$ cat src/rtl/updown_seq_ctrl_if.sv
// Host-side handshake and status bundle for the up/down sequencing controller.
// The host drives the request fields; the controller drives count and status.
interface updown_seq_ctrl_if #(
  parameter int WIDTH = 3
);
  logic             start;
  logic [WIDTH-1:0] target;
  logic             bounce;
  logic             stop;
  logic [WIDTH-1:0] q;
  logic             m;
  logic             cnt_en;
  logic             busy;
  logic             done;

  modport master (
    output start, target, bounce, stop,
    input  q, m, cnt_en, busy, done
  );

  modport slave (
    input  start, target, bounce, stop,
    output q, m, cnt_en, busy, done
  );
endinterface

$ cat src/rtl/updown_seq_ctrl.sv
// Sequencing controller for an up/down counter: walks q to a requested target,
// optionally bounces back to the origin, then pulses done for one cycle.
module updown_seq_ctrl #(
  parameter int WIDTH = 3
) (
  input  logic              clk,
  input  logic              clr,
  updown_seq_ctrl_if.slave  bus
);

  typedef enum logic [1:0] {
    IDLE   = 2'd0,
    RUN_UP = 2'd1,
    RUN_DN = 2'd2,
    DONE   = 2'd3
  } state_e;

  state_e           state_q;
  logic [WIDTH-1:0] q_q;
  logic [WIDTH-1:0] tgt_q;
  logic [WIDTH-1:0] org_q;
  logic             bnc_q;
  logic             leg_q;
  logic             m_q;
  logic             busy_q;
  logic             cnt_en_q;
  logic             done_q;

  logic [WIDTH-1:0] goal;
  logic [WIDTH-1:0] q_step;

  // First leg heads for the target, the bounce leg heads back to the origin.
  assign goal   = leg_q ? org_q : tgt_q;
  assign q_step = (state_q == RUN_DN) ? (q_q - WIDTH'(1)) : (q_q + WIDTH'(1));

  // NOTE: every register here updates with <= so all next-state terms read
  // the values from before the edge, regardless of statement order.
  always_ff @(posedge clk or posedge clr) begin
    if (clr) begin
      state_q  <= IDLE;
      q_q      <= '0;
      tgt_q    <= '0;
      org_q    <= '0;
      bnc_q    <= 1'b0;
      leg_q    <= 1'b0;
      m_q      <= 1'b0;
      busy_q   <= 1'b0;
      cnt_en_q <= 1'b0;
      done_q   <= 1'b0;
    end else begin
      case (state_q)
        IDLE: begin
          if (!bus.stop && bus.start) begin
            tgt_q <= bus.target;
            org_q <= q_q;
            bnc_q <= bus.bounce;
            leg_q <= 1'b0;
            if (bus.target > q_q) begin
              state_q  <= RUN_UP;
              m_q      <= 1'b0;
              busy_q   <= 1'b1;
              cnt_en_q <= 1'b1;
            end else if (bus.target < q_q) begin
              state_q  <= RUN_DN;
              m_q      <= 1'b1;
              busy_q   <= 1'b1;
              cnt_en_q <= 1'b1;
            end else begin
              state_q <= DONE;
              done_q  <= 1'b1;
            end
          end
        end

        RUN_UP, RUN_DN: begin
          if (bus.stop) begin
            // Abort wins over the count step: q keeps its current value.
            state_q  <= IDLE;
            busy_q   <= 1'b0;
            cnt_en_q <= 1'b0;
          end else begin
            q_q <= q_step;
            if (q_step == goal) begin
              if (!leg_q && bnc_q && (org_q != tgt_q)) begin
                leg_q   <= 1'b1;
                state_q <= (state_q == RUN_UP) ? RUN_DN : RUN_UP;
                m_q     <= ~m_q;
              end else begin
                state_q  <= DONE;
                busy_q   <= 1'b0;
                cnt_en_q <= 1'b0;
                done_q   <= 1'b1;
              end
            end
          end
        end

        DONE: begin
          state_q <= IDLE;
          done_q  <= 1'b0;
        end

        default: begin
          state_q  <= IDLE;
          busy_q   <= 1'b0;
          cnt_en_q <= 1'b0;
          done_q   <= 1'b0;
        end
      endcase
    end
  end

  assign bus.q      = q_q;
  assign bus.m      = m_q;
  assign bus.cnt_en = cnt_en_q;
  assign bus.busy   = busy_q;
  assign bus.done   = done_q;

endmodule

$ cat src/flat_wrapper.sv
// flat-port wrapper written by rule: the top's interface ports become plain ports
module updown_seq_ctrl_flat 
#(
  parameter int WIDTH = 3
)
  (clk, clr, bus_start, bus_target, bus_bounce, bus_stop, bus_q, bus_m, bus_cnt_en, bus_busy, bus_done);
  updown_seq_ctrl_if #(.WIDTH(WIDTH)) bus_i ();
  input  logic clk;
  input  logic clr;
  input wire logic [$bits(bus_i.start)-1:0] bus_start;
  input wire logic [$bits(bus_i.target)-1:0] bus_target;
  input wire logic [$bits(bus_i.bounce)-1:0] bus_bounce;
  input wire logic [$bits(bus_i.stop)-1:0] bus_stop;
  output wire logic [$bits(bus_i.q)-1:0] bus_q;
  output wire logic [$bits(bus_i.m)-1:0] bus_m;
  output wire logic [$bits(bus_i.cnt_en)-1:0] bus_cnt_en;
  output wire logic [$bits(bus_i.busy)-1:0] bus_busy;
  output wire logic [$bits(bus_i.done)-1:0] bus_done;
  assign bus_i.start = bus_start;
  assign bus_i.target = bus_target;
  assign bus_i.bounce = bus_bounce;
  assign bus_i.stop = bus_stop;
  assign bus_q = bus_i.q;
  assign bus_m = bus_i.m;
  assign bus_cnt_en = bus_i.cnt_en;
  assign bus_busy = bus_i.busy;
  assign bus_done = bus_i.done;
  updown_seq_ctrl #(.WIDTH(WIDTH)) u_core (.clk(clk), .clr(clr), .bus(bus_i));
endmodule
$ cat config.mk
export PLATFORM = asap7
export DESIGN_NAME = updown_seq_ctrl_flat
export DESIGN_NICKNAME = d
export VERILOG_FILES = /design/src/rtl/updown_seq_ctrl_if.sv /design/src/rtl/updown_seq_ctrl.sv /design/src/flat_wrapper.sv
export SDC_FILE = /design/constraint.sdc
export NUM_CORES = 1
export LEC_CHECK = 0
export ABC_AREA = 1
export BUFFER_PORTS_ARGS = -buffer_cell BUFx2_ASAP7_75t_R
export CAP_MARGIN = 25
export CORE_ASPECT_RATIO = 1.4
export CORE_MARGIN = 0.5
export CORE_UTILIZATION = 40
export CORNER = BC
export DETAILED_ROUTE_END_ITERATION = 8
export SYNTH_ARGS = -nofsm -noshare
export SYNTH_HDL_FRONTEND = slang
export SYNTH_SLANG_ARGS = --single-unit
$ cat constraint.sdc
# times in ps, capacitances in fF
create_clock -name clk -period 270 [get_ports clk]
set_input_delay 40.5 -clock clk [delete_from_list [all_inputs] [get_ports clk]]
set_output_delay 40.5 -clock clk [all_outputs]
set_load 10 [all_outputs]
# Word level (Yosys, flattened, before mapping)
# Cells that the tools add are included.
[totals]
regBits = 16
out_inout_bits = 7
word_cells = 80
[classes]
n_addsub = 2
n_lt_le_gt_ge = 2
n_eq_ne = 15
mux = 35
bitwise_logic = 2
n_reduce_logical = 15
[op_table]
columns = ["cell", "count"]
rows = [
  ["1-bit 2-to-1 mux", 22],
  ["2-bit 2-to-1 mux", 6],
  ["6-bit AND reduction", 2],
  ["5-bit AND reduction", 2],
  ["2-bit != test (second input constant)", 4],
  ["3-bit 2-to-1 mux", 2],
  ["2-bit by 1-bit != test with 1-bit output (second input constant)", 3],
  ["1-bit one-hot mux with 2 select lines", 3],
  ["2-bit one-hot mux with 3 select lines", 1],
  ["2-bit AND reduction", 3],
  ["2-bit equality test (second input constant)", 2],
  ["3-bit by 1-bit adder with 3-bit output (second input constant)", 1],
  ["3-bit equality test", 1],
  ["3-bit > comparator", 1],
  ["1-bit logical AND", 3],
  ["3-bit < comparator", 1],
  ["3-bit by 1-bit != test with 1-bit output (second input constant)", 1],
  ["3-bit by 2-bit != test with 1-bit output (second input constant)", 1],
  ["3-bit != test", 1],
  ["3-bit != test (second input constant)", 1],
  ["1-bit one-hot mux with 3 select lines", 1],
  ["3-bit by 1-bit subtractor with 3-bit output (second input constant)", 1],
  ["2-bit by 1-bit equality test with 1-bit output (second input constant)", 1],
  ["1-bit logical NOT", 2],
  ["4 further kinds", 5],
]

# Longest topological paths before layout
# Gate-level depths: netlist of the first run.
[logic_depth]
word_depth = 7
mapped_depth = 11
mapped_depth_nobuf = 10

# Least setup slack after synthesis of the first run
# OpenSTA, ideal clock, no wires.
[synth_timing]
path_kind = "register to register"
from = "register u_core.state_q[0]"
to = "register u_core.cnt_en_q (netlist: u_core.bus.cnt_en)"
setup_ps = 15.1
arrival_ps = 195.1
required_ps = 254.9
slack_ps = 59.8
stages_incl_launch_ff = 10
period_less_slack_ps = 210.2
path_cell_list = "DFFASRHQNx1 -> INVx3 -> NOR2x2 -> NOR2x2 -> NOR2x2 -> INVx3 -> OA21x2 -> INVx2 -> OAI21x1 -> NAND2x2"
[synth_via]
elab_chain_len = 5
elab_cells_between_ends = 13
cone_classes = "7 x eq/ne; 2 x mux; 4 x reduce/logical"
[synth_lines]
columns = ["element", "line", "source"]
rows = [
  ["from (decl)", "updown_seq_ctrl.sv:18", "state_e state_q;"],
  ["from (signal assigned)", "updown_seq_ctrl.sv:86", "state_q <= (state_q == RUN_UP) ? RUN_DN : RUN_UP;"],
  ["2-bit equality test", "updown_seq_ctrl.sv:34, updown_seq_ctrl.sv:51", ""],
  ["3-bit 2-to-1 mux", "updown_seq_ctrl.sv:34", "assign q_step = (state_q == RUN_DN) ? (q_q - WIDTH'(1)) : (q_q + WIDTH'(1));"],
  ["3-bit equality test", "updown_seq_ctrl.sv:83", "if (q_step == goal) begin"],
  ["3-bit by 2-bit != test with 1-bit output (no source line)", "--", ""],
  ["5-bit AND reduction (no source line)", "--", ""],
  ["to (signal assigned)", "updown_seq_ctrl.sv:48", "cnt_en_q <= 1'b0;"],
  ["to (signal assigned)", "updown_seq_ctrl.sv:80", "cnt_en_q <= 1'b0;"],
  ["to (signal assigned)", "updown_seq_ctrl.sv:91", "cnt_en_q <= 1'b0;"],
  ["to (decl)", "updown_seq_ctrl.sv:26", "logic cnt_en_q;"],
]
# Several ways; a longest one is shown, not always the timed one.
# A chain may end at the register's enable or synchronous reset.

# Worst setup path in the final report of the first run
# Ends and elaborated chain as after synthesis.

==> results of run 1 <==
## stage by stage
| stage | total power [mW] | hold slack, ps | std cells |
|---|---|---|---|
| after global placement | 0.9087 | 39.89 | 259 |
| after detailed placement | 0.9155 | 40.33 | 259 |
| after global routing | 1.010 | 17.11 | 263 |
| final | 0.9706 | 18.66 | 263 |
| after floorplan | 0.8559 | 38.25 | 189 |
| after CTS | 0.9774 | 17.64 | 263 |
## cell usage in the layout (no fill, tap or decap), drive strengths merged
master / n
AND2: 3
AND3: 4
AO21: 17
AO32: 1
AOI21: 13
AOI211: 1
BUF: 18
DFFASRHQN: 16
INV: 31
NAND2: 20
NAND3: 4
NOR2: 24
NOR3: 1
OA21: 5
OAI21: 13
OAI22: 1
OR2: 3
TIEHI: 16
XNOR2: 2
XOR2: 8
## cell type report
class                      instances  area, um2
sequential                        16      6.065
tie                               16     0.6998
timing repair buffer              14      1.021
fill                             284      26.21
inverter                          31      1.473
multi-input combinational        120      12.95
clock buffer                       4     0.3937
tap                               62      1.808
## critical path, delay by kind of cell (launching register included)
kind                   cells  cell delay, ps
buffers and inverters      3              31
AND/OR/NAND/NOR            4              84
flip-flops                 1              67
AO/OA/AOI/OAI              2              32
## flip-flops by register name (all words and copies together) (netlist names)
name and count:
u_core.bnc_q 1, u_core.bus.m 1, u_core.bus.q 3, u_core.leg_q 1
u_core.org_q 3, u_core.bus.cnt_en 1, u_core.state_q 2, u_core.bus.done 1
u_core.tgt_q 3
## worst max-delay path by stage
stage | end | slack, ps | start | cells after the start
4_1_cts | u_core.bus.cnt_en$_DFFE_PP0P_ | 42 | u_core.state_q[0]$_DFFE_PP0P_ | 9
3_5_place_dp | u_core.bus.cnt_en$_DFFE_PP0P_ | 43 | u_core.state_q[0]$_DFFE_PP0P_ | 9
2_1_floorplan | u_core.bus.cnt_en$_DFFE_PP0P_ | 60 | u_core.state_q[0]$_DFFE_PP0P_ | 9
5_1_grt | u_core.bus.cnt_en$_DFFE_PP0P_ | 33 | u_core.state_q[0]$_DFFE_PP0P_ | 9
6_report | u_core.bus.cnt_en$_DFFE_PP0P_ | 41 | u_core.state_q[0]$_DFFE_PP0P_ | 9
3_3_place_gp | u_core.bus.cnt_en$_DFFE_PP0P_ | 45 | u_core.state_q[0]$_DFFE_PP0P_ | 9
## power breakdown
group	internal, mW	switching, mW	total (mW)	leakage, nW
Sequential	0.147	0.0696	0.217	1.83
Clock	0.0317	0.0292	0.0608	0.283
Combinational	0.275	0.418	0.693	10.2
Total	0.454	0.517	0.971	12.3
## layer usage
metal  track usage [%]  up-vias
M1                   -      585
M2               14.36      774
M3               17.82       47
M4               1.246       12
M5               1.631        0
M6                   0        0
M7                   0        -
## cells by family after synthesis
logic type	Yosys count	synth area share [%]
flops	16	28.83
xor+xnor	10	7.623
simple gates	59	27.93
buf+inv	37	9.425
compound gates	51	25.99
other cells	1	0.2079
==> results by group, run 1 <==
Clock network
  • Post_cts resized: 0
  • Total CTS buffers: 3
  • Clk buf depth: 2
  • CTS tree: built
  • Hold Buf Count CTS: 0
  • CTS clk-pin slew, worst paths: 21 ps
  • Skew-Pair Late Insertion Delay: 32 ps
  • H-tree Lvls: 1
  • Clk root buf: BUFx2
  • CTS sink cnt: 16
  • Number of setup buffers added after CTS: 0

Place
  • Count of input and output buffers: 14
  • Dpl hpwl: 306.7 um
  • Routability cong.: 0.4853
  • Pre-CTS WS: 43.24 ps
  • Dpl cell area: 24.01 um2

Finish
  • Design area: 24.41 um2
  • Syn-to-layout area delta: 16.01%
  • Diode count: 0
  • Share of layout cells above drive strength 1: 25.37%
  • Layout Utilization: 48.21%
  • NumNets Final: 210

Floorplan
  • Die area: 68.30 um2
  • Starting Density: 41.56%
  • I/O pin count: 15
  • Die Y-Extent: 9.581 um
  • Site Rows: 31
  • Core area: 50.62 um2
  • Die X-Extent: 7.129 um

Critical path
  • Reg2Reg Depth: 9
  • Most common cell on crit path: NOR2x2
  • CP cell instances: INVx3 > NOR2x2 > NOR2x2 > NOR2x2 > INVx3 > OA21x2 > INVx2 > OAI21x1 > NAND2x2
  • Worst EP required: 292 ps
  • Startpoint types: flop
  • FF-to-FF Start: u_core.state_q[0]$_DFFE_PP0P_
  • Crit. End Element: flop
  • Crit Path Category: reg -> reg
  • Crit-path slowest cell: DFFASRHQNx1
  • Largest stage delay, worst path: 67 ps
  • R2R setup slack: 41 ps
  • Data arrival, critical path: 251 ps
  • R2R Path End: u_core.bus.cnt_en$_DFFE_PP0P_
  • Worst Path Max Fanout: 9

Worst hold path
  • Worst Hold Launch: bus_bounce
  • Hold path depth: 2
  • Endpoint, Worst Hold: u_core.bnc_q$_DFFE_PP0P_
  • Tightest Hold Check Type: in -> reg

Logic synthesis
  • Post-synth ARST share: 100.0%
  • Most frequent cells after synthesis: INVx1 (25), NOR2x1 (20), NAND2x1 (18)
  • Cells after Synth: 174
  • Synth Register Bits: 16
  • Top post-synthesis cells by area: DFFASRHQNx1 (29%), NOR2x1 (8.3%), NAND2x1 (7.5%)
  • Dominant cell type by area after synthesis: DFFASRHQNx1
  • Post-synth top area share: 28.83%
  • Most frequent cell after synthesis: INVx1
  • Average instance area after synthesis: 0.1209 um2
  • Unique masters post-synth: 26
  • Mapped cell area: 21.04 um2
  • Sequential area share after synthesis: 28.83%
  • Ys flop type: DFFASRHQNx1
  • Synth warnings: 1

STA
  • Worst Setup Slack, final: 40.61 ps
  • RSZ-0062 raised after global routing: false
  • Max_slew headroom: 69.03%
  • Worst-Margin Slew: 99.12 ps
  • Final period util: 84.96%
  • Max Clk Rate: 4359 MHz
  • Post-route minimum period: 229.4 ps
  • Clk_skew: 2.142 ps
  • Setup TNS: 0 ps
  • Final setup violation count: 0
  • Final slew viol count: 0
  • Hold Vio Cnt, Final: 0

Route
  • Via count: 1418
  • DRT M2 WL: 127 um
  • Drt pass-1 iters: 3
  • ANT nets after route: 0
  • Detail Route M4 WL: 14 um
  • Vias/cell: 5.392
  • Top Layer Used: M5
  • Routed WL: 363 um
  • Residual DRC: 0
  • WL M3: 216 um
  • First-iteration detailed-routing DRC count: 26
  • Wire length per cell: 1.380 um

Pwr
  • IR drop worst, VDD: 4899 uV
  • PwrDens: 39770 nW/um2
  • Pleak: 12.27 nW

GRT
  • Largest net degree at the start of global routing: 17
  • Vias in the first global route: 1461
  • Gr usage total: 7.346%
  • First-pass GRT wire length: 626 um
  • Global route total overflow: 0

Job
  • Max-Cap Viols: 0

Run status
  • Status: finished, final reports clean
No activity file was read; power rests on OpenSTA's default activity.
==> inputs of run 2 (changes only) <==
--- a/config.mk
+++ b/config.mk
@@ -5,7 +5,7 @@
 export SDC_FILE = /design/constraint.sdc
 export NUM_CORES = 1
 export LEC_CHECK = 0
-export ABC_AREA = 1
+export ABC_AREA = 0
 export BUFFER_PORTS_ARGS = -buffer_cell BUFx2_ASAP7_75t_R
 export CAP_MARGIN = 25
 export CORE_ASPECT_RATIO = 1.4
==> constraint.sdc (replaced) <==
# times in ps, capacitances in fF
create_clock -name clk -period 190 [get_ports clk]
set_input_delay 28.5 -clock clk [delete_from_list [all_inputs] [get_ports clk]]
set_output_delay 28.5 -clock clk [all_outputs]
set_load 10 [all_outputs]
==> results by group, run 2 <==
Critical path
  • R2R Path End: u_core.bus.m$_DFFE_PP0P_
  • Data arrival, critical path: 232 ps
  • Crit Path Category: reg -> reg
  • FF-to-FF Start: u_core.leg_q$_DFFE_PP0P_
  • Worst Path Max Fanout: 5
  • Worst EP required: 210 ps
  • Reg2Reg Depth: 7
  • Startpoint types: flop
  • Critical path origin: u_core.leg_q$_DFFE_PP0P_
  • R2R setup slack: -22 ps
  • Crit. End Element: flop

Finish
  • Commonest non-fill, non-tap cell in the layout: BUFx3
  • Syn-to-layout area delta: 34.99%
  • Share of layout cells above drive strength 1: 48.69%
  • Commonest non-fill, non-tap cells in the layout: BUFx3 (28), BUFx2 (16), DFFASRHQNx1 (16), TIEHIx1 (16), INVx1 (11)
  • Final Instance Count excl. Fillers: 249
  • Diode count: 0
  • Design area: 24.19 um2
  • NumNets Final: 200

Clock network
  • CTS sink cnt: 16
  • Hold Buf Count CTS: 0
  • CTS clk-pin slew, worst paths: 24 ps
  • Skew-Pair Late Insertion Delay: 34 ps
  • Total CTS buffers: 3
  • Clk buf depth: 2
  • CTS tree: built
  • H-tree Lvls: 1
  • Clk root buf: BUFx2

STA
  • Final slew viol count: 0
  • Final setup violation count: 6
  • Post-route minimum period: 212.2 ps
  • Hold Vio Cnt, Final: 0
  • Worst-Margin Slew: 103.1 ps
  • Worst Setup Slack, final: -22.22 ps
  • RSZ-0062 raised after global routing: true
  • Max_slew headroom: 67.80%
  • Setup TNS: -105.1 ps
  • Clk_skew: 3.587 ps
  • Final period util: 111.7%
  • Max Clk Rate: 4712 MHz

Place
  • Routability cong.: 0.4909
  • Pre-CTS WS: -21.78 ps
  • Dpl cell area: 23.36 um2
  • Dpl hpwl: 293.3 um
  • Placed Cells: 242
  • Count of input and output buffers: 14

Floorplan
  • Die X-Extent: 6.656 um
  • Starting Density: 40.75%
  • I/O pin count: 15
  • Core area: 43.97 um2
  • Die Y-Extent: 8.918 um
  • Site Rows: 29
  • Die area: 59.36 um2

GRT
  • Gr usage total: 8.477%
  • First-pass GRT wire length: 625 um
  • Largest net degree at the start of global routing: 17
  • Vias in the first global route: 1419
  • Global route total overflow: 0

Logic synthesis
  • Synth warnings: 1
  • Dominant cell type by area after synthesis: DFFASRHQNx1
  • Top post-synthesis cells by area: DFFASRHQNx1 (34%), XNOR2x2 (6.3%), NAND2x1 (5.9%)
  • Post-synth top area share: 33.85%
  • Mapped cell area: 17.92 um2
  • Sequential area share after synthesis: 33.85%
  • Average instance area after synthesis: 0.1337 um2
  • Ys flop type: DFFASRHQNx1
  • Most frequent cells after synthesis: DFFASRHQNx1 (16), INVx1 (13), NAND2x1 (12)
  • Most frequent cell after synthesis: DFFASRHQNx1
  • Synth Register Bits: 16
  • Post-synth ARST share: 100.0%
  • Cells after Synth: 134
  • Unique masters post-synth: 29

Job
  • Max-Cap Viols: 0

Route
  • ANT nets after route: 0
  • Vias/cell: 5.398
  • Routed WL: 355 um
  • DRT M2 WL: 124 um
  • Residual DRC: 0
  • WL M3: 207 um
  • Wire length per cell: 1.426 um
  • Detail Route M4 WL: 12 um
  • Top Layer Used: M5
  • Drt pass-1 iters: 3
  • Via count: 1344
  • First-iteration detailed-routing DRC count: 30

Worst hold path
  • Hold path depth: 2
  • Worst Hold Launch: bus_target[0]
  • Tightest Hold Check Type: in -> reg
  • Endpoint, Worst Hold: u_core.tgt_q[0]$_DFFE_PP0P_

Pwr
  • Power consumption: 1.444 mW
  • PwrDens: 59680 nW/um2
  • Pleak: 14.00 nW
  • IR drop worst, VDD: 24250 uV

Run status
  • Status: complete, but fails checks
  • Violated checks: setup timing
-- run 2: worst max-delay path by stage --
stage / end / slack [ps] / cells past startpoint
2_1_floorplan: u_core.bus.m$_DFFE_PP0P_ / -18 / 8
3_3_place_gp: u_core.bus.m$_DFFE_PP0P_ / -20 / 8
3_5_place_dp: u_core.bus.m$_DFFE_PP0P_ / -22 / 8
4_1_cts: u_core.bus.m$_DFFE_PP0P_ / -25 / 8
5_1_grt: u_core.bus.m$_DFFE_PP0P_ / -26 / 7
6_report: u_core.bus.m$_DFFE_PP0P_ / -22 / 7
-- run 2: metal layers --
metal,up-vias,GRT usage (%)
M4,11,1.311
M1,544,-
M7,-,0
M3,32,19.13
M6,0,0
M5,0,2.926
M2,757,17.35
-- run 2: cell type report --
| type | instances | area (um2) |
|---|---|---|
| Tie cell | 16 | 0.6998 |
| Multi-Input combinational cell | 95 | 10.51 |
| Tap cell | 58 | 1.691 |
| Clock buffer | 4 | 0.3937 |
| Timing Repair Buffer | 46 | 4.126 |
| Sequential cell | 16 | 6.065 |
| Fill cell | 263 | 19.79 |
| Inverter | 14 | 0.6998 |
-- run 2: kinds of logic (layout without fill, tap and decap cells) --
| family | count (synthesis) | after routing | share of synthesized area (%) |
|---|---|---|---|
| AO/OA/AOI/OAI | 41 | 41 | 25.22 |
| XOR/XNOR | 12 | 12 | 10.90 |
| adder cells (fa/ha/maj) | 4 | 4 | 2.929 |
| buffers and inverters | 22 | 64 | 7.974 |
| flip-flops | 16 | 16 | 33.85 |
| other | 1 | 16 | 0.2441 |
| AND/OR/NAND/NOR | 38 | 38 | 18.88 |
-- run 2: worst max-delay path, cell delays in order, from the launching register on --
cell and delay (ps):
DFFASRHQNx1 58, AND2x2 21, AO21x1 12, XNOR2x2 27, XNOR2x1 17, AO32x1 25
OA211x2 29, AOI21x1 9
-- run 2: where the power goes --
part / switching (mW) / internal [mW]
clock: 0.0431 / 0.0450
sequential: 0.0584 / 0.220
combinational: 0.510 / 0.568
total: 0.611 / 0.833
-- run 2: what timing repair did --
action	4_1_cts	5_1_grt
resized for setup	3	4
pin swaps	7	2
endpoints found under the setup margin	7	7
setup buffers	3	0
-- run 2: stage by stage --
step / utilization [%] / hold WS [ps]
6_report: 55.01 / 11.43
5_1_grt: 55.01 / 9.948
4_1_cts: 54.81 / 11.46
3_5_place_dp: 53.12 / 40.43
3_3_place_gp: 53.12 / 39.56
2_1_floorplan: - / 33.38
==> inputs of run 3 (changes only) <==
--- a/config.mk
+++ b/config.mk
@@ -5,7 +5,7 @@
 export SDC_FILE = /design/constraint.sdc
 export NUM_CORES = 1
 export LEC_CHECK = 0
-export ABC_AREA = 0
+export ABC_AREA = 1
 export BUFFER_PORTS_ARGS = -buffer_cell BUFx2_ASAP7_75t_R
 export CAP_MARGIN = 25
 export CORE_ASPECT_RATIO = 1.4
@@ -16,3 +16,4 @@
 export SYNTH_ARGS = -nofsm -noshare
 export SYNTH_HDL_FRONTEND = slang
 export SYNTH_SLANG_ARGS = --single-unit
+export TNS_END_PERCENT = 20
==> results by group, run 3 (synthesized netlist as in run 1, its figures left out) <==
Pwr
  • Net switching fraction of the power: 49.60%
  • IR drop worst, VDD: 7288 uV
  • Pleak: 15.34 nW
  • Switching power: 0.7864 mW
  • PwrDens: 57420 nW/um2
  • Internal power: 0.7992 mW
  • Combinational share of power: 77.4%
  • Part of the power in the clock network: 5.4%
  • Flop pwr share: 17.2%

Clock network
  • Skew-Pair Late Insertion Delay: 33 ps
  • Clk root buf: BUFx2
  • CTS tree: built
  • CTS clk-pin slew, worst paths: 22 ps
  • Clk buf depth: 2
  • Total CTS buffers: 3
  • CTS sink cnt: 16
  • Hold Buf Count CTS: 0
  • H-tree Lvls: 1

Route
  • Wire length per cell: 1.310 um
  • Residual DRC: 0
  • DRT M2 WL: 131 um
  • Detail Route M4 WL: 13 um
  • ANT nets after route: 0
  • Via count: 1521
  • WL M3: 234 um
  • First-iteration detailed-routing DRC count: 14
  • Routed WL: 385 um
  • Drt pass-1 iters: 2
  • Vias/cell: 5.173

GRT
  • Gr usage total: 7.812%
  • Global route total overflow: 0
  • First-pass GRT wire length: 665 um
  • Vias in the first global route: 1597
  • Largest net degree at the start of global routing: 17

Critical path
  • Data arrival, critical path: 225 ps
  • Crit. End Element: flop
  • Startpoint types: flop
  • Crit Path Category: reg -> reg
  • Worst Path Max Fanout: 4
  • Worst EP required: 210 ps

Place
  • Dpl hpwl: 331.7 um
  • Count of input and output buffers: 14
  • Routability cong.: 0.5156
  • Pre-CTS WS: -17.27 ps

Floorplan
  • Starting Density: 41.56%
  • Core area: 50.62 um2
  • Site Rows: 31
  • Die Y-Extent: 9.581 um
  • I/O pin count: 15
  • Die X-Extent: 7.129 um
  • Die area: 68.30 um2

Finish
  • Syn-to-layout area delta: 31.25%
  • Diode count: 0
  • NumNets Final: 241
  • Commonest non-fill, non-tap cells in the layout: INVx1 (25), BUFx3 (25), NAND2x1 (18)
  • Share of layout cells above drive strength 1: 36.64%

STA
  • RSZ-0062 raised after global routing: true
  • Final slew viol count: 0
  • Clk_skew: 3.017 ps
  • Max Clk Rate: 4871 MHz
  • Setup TNS: -70.01 ps
  • Final period util: 108.0%
  • Post-route minimum period: 205.3 ps
  • Worst-Margin Slew: 99.11 ps
  • Worst Setup Slack, final: -15.28 ps
  • Max_slew headroom: 69.03%
  • Final setup violation count: 7
  • Hold Vio Cnt, Final: 0

Worst hold path
  • Tightest Hold Check Type: in -> reg

Run status
  • Violated checks: setup timing
  • Status: complete, but fails checks

Job
  • Max-Cap Viols: 0
==> run 3: cell types whose count changed in the layout (fill, tap and decap cells not counted), moves of 6 or more <==
cell,previous run,this run
NOR2x1,4,17
NOR2x2,0,7
NAND2x1,10,18
OR3x1,6,0
AO21x1,10,17
INVx1,11,25
OAI21x1,5,13
AOI21x1,7,13
==> run 3: critical path: stages (launching register included) <==
cell and delay [ps]:
DFFASRHQNx1 59, INVx2 17, NAND2x2 12, NAND2x1 15, NAND3x1 11, BUFx3 16, NAND3x1 10, AOI21x1 18
OAI21x1 13, OAI21x1 9, NAND2x1 11
==> run 3: repair_timing <==
item	CTS	global route
gates resized for setup	1	5
endpoints found under the setup margin	6	9
pin swaps	6	2
setup buffers	2	1
==> run 3: power by group through the flow <==
stage               logic, mW  clock network (mW)  registers [mW]
floorplan               0.948                   0           0.268
global placement         1.18                   0           0.276
detailed placement       1.19                   0           0.278
CTS                      1.21              0.0877           0.273
global route             1.28              0.0922           0.278
finish                   1.23              0.0858           0.273
==> run 3: cell type report <==
cell class	count	area [um2]
Fill cell	274	23.01
Multi-Input combinational cell	120	13.12
Sequential cell	16	6.065
Timing Repair Buffer	45	4.053
Tap cell	62	1.808
Inverter	31	1.473
Tie cell	16	0.6998
Clock buffer	4	0.3937
==> run 3: worst paths after layout <==
path	depth (start not counted)	start	end	slack (ps)
worst min register to register	1	u_core.bus.done$_DFFE_PP0P_	u_core.bus.done$_DFFE_PP0P_	40
min in group asynchronous	2	clr	u_core.bus.m$_DFFE_PP0P_	15
worst min-delay path	2	bus_bounce	u_core.bnc_q$_DFFE_PP0P_	6
max in group asynchronous	2	clr	u_core.bus.q[1]$_DFFE_PP0P_	156
worst max-delay path	10	u_core.state_q[1]$_DFFE_PP0P_	u_core.bus.m$_DFFE_PP0P_	-15
worst max register to register	10	u_core.state_q[1]$_DFFE_PP0P_	u_core.bus.m$_DFFE_PP0P_	-15
==> run 3: metal layers <==
| metal | part of all wire [%] | vias up | GRT usage (%) |
|---|---|---|---|
| M7 | 0 | - | 0 |
| M3 | 61 | 46 | 19.97 |
| M4 | 3.4 | 10 | 1.184 |
| M6 | 0 | 0 | 0 |
| M5 | 1.6 | 0 | 1.761 |
| M2 | 34 | 818 | 14.10 |
| M1 | - | 647 | - |
==> run 3: per-stage QoR <==
stage	instance area [um2]	total power [mW]	utilization (%)	instances	hold WS [ps]
2_1_floorplan	21.70	1.216	-	189	31.42
3_3_place_gp	26.70	1.457	52.74	287	39.57
3_5_place_dp	26.70	1.471	52.74	287	40.19
4_1_cts	27.32	1.575	53.97	293	5.575
5_1_grt	27.61	1.646	54.55	294	4.905
6_report	27.61	1.586	54.55	294	6.333
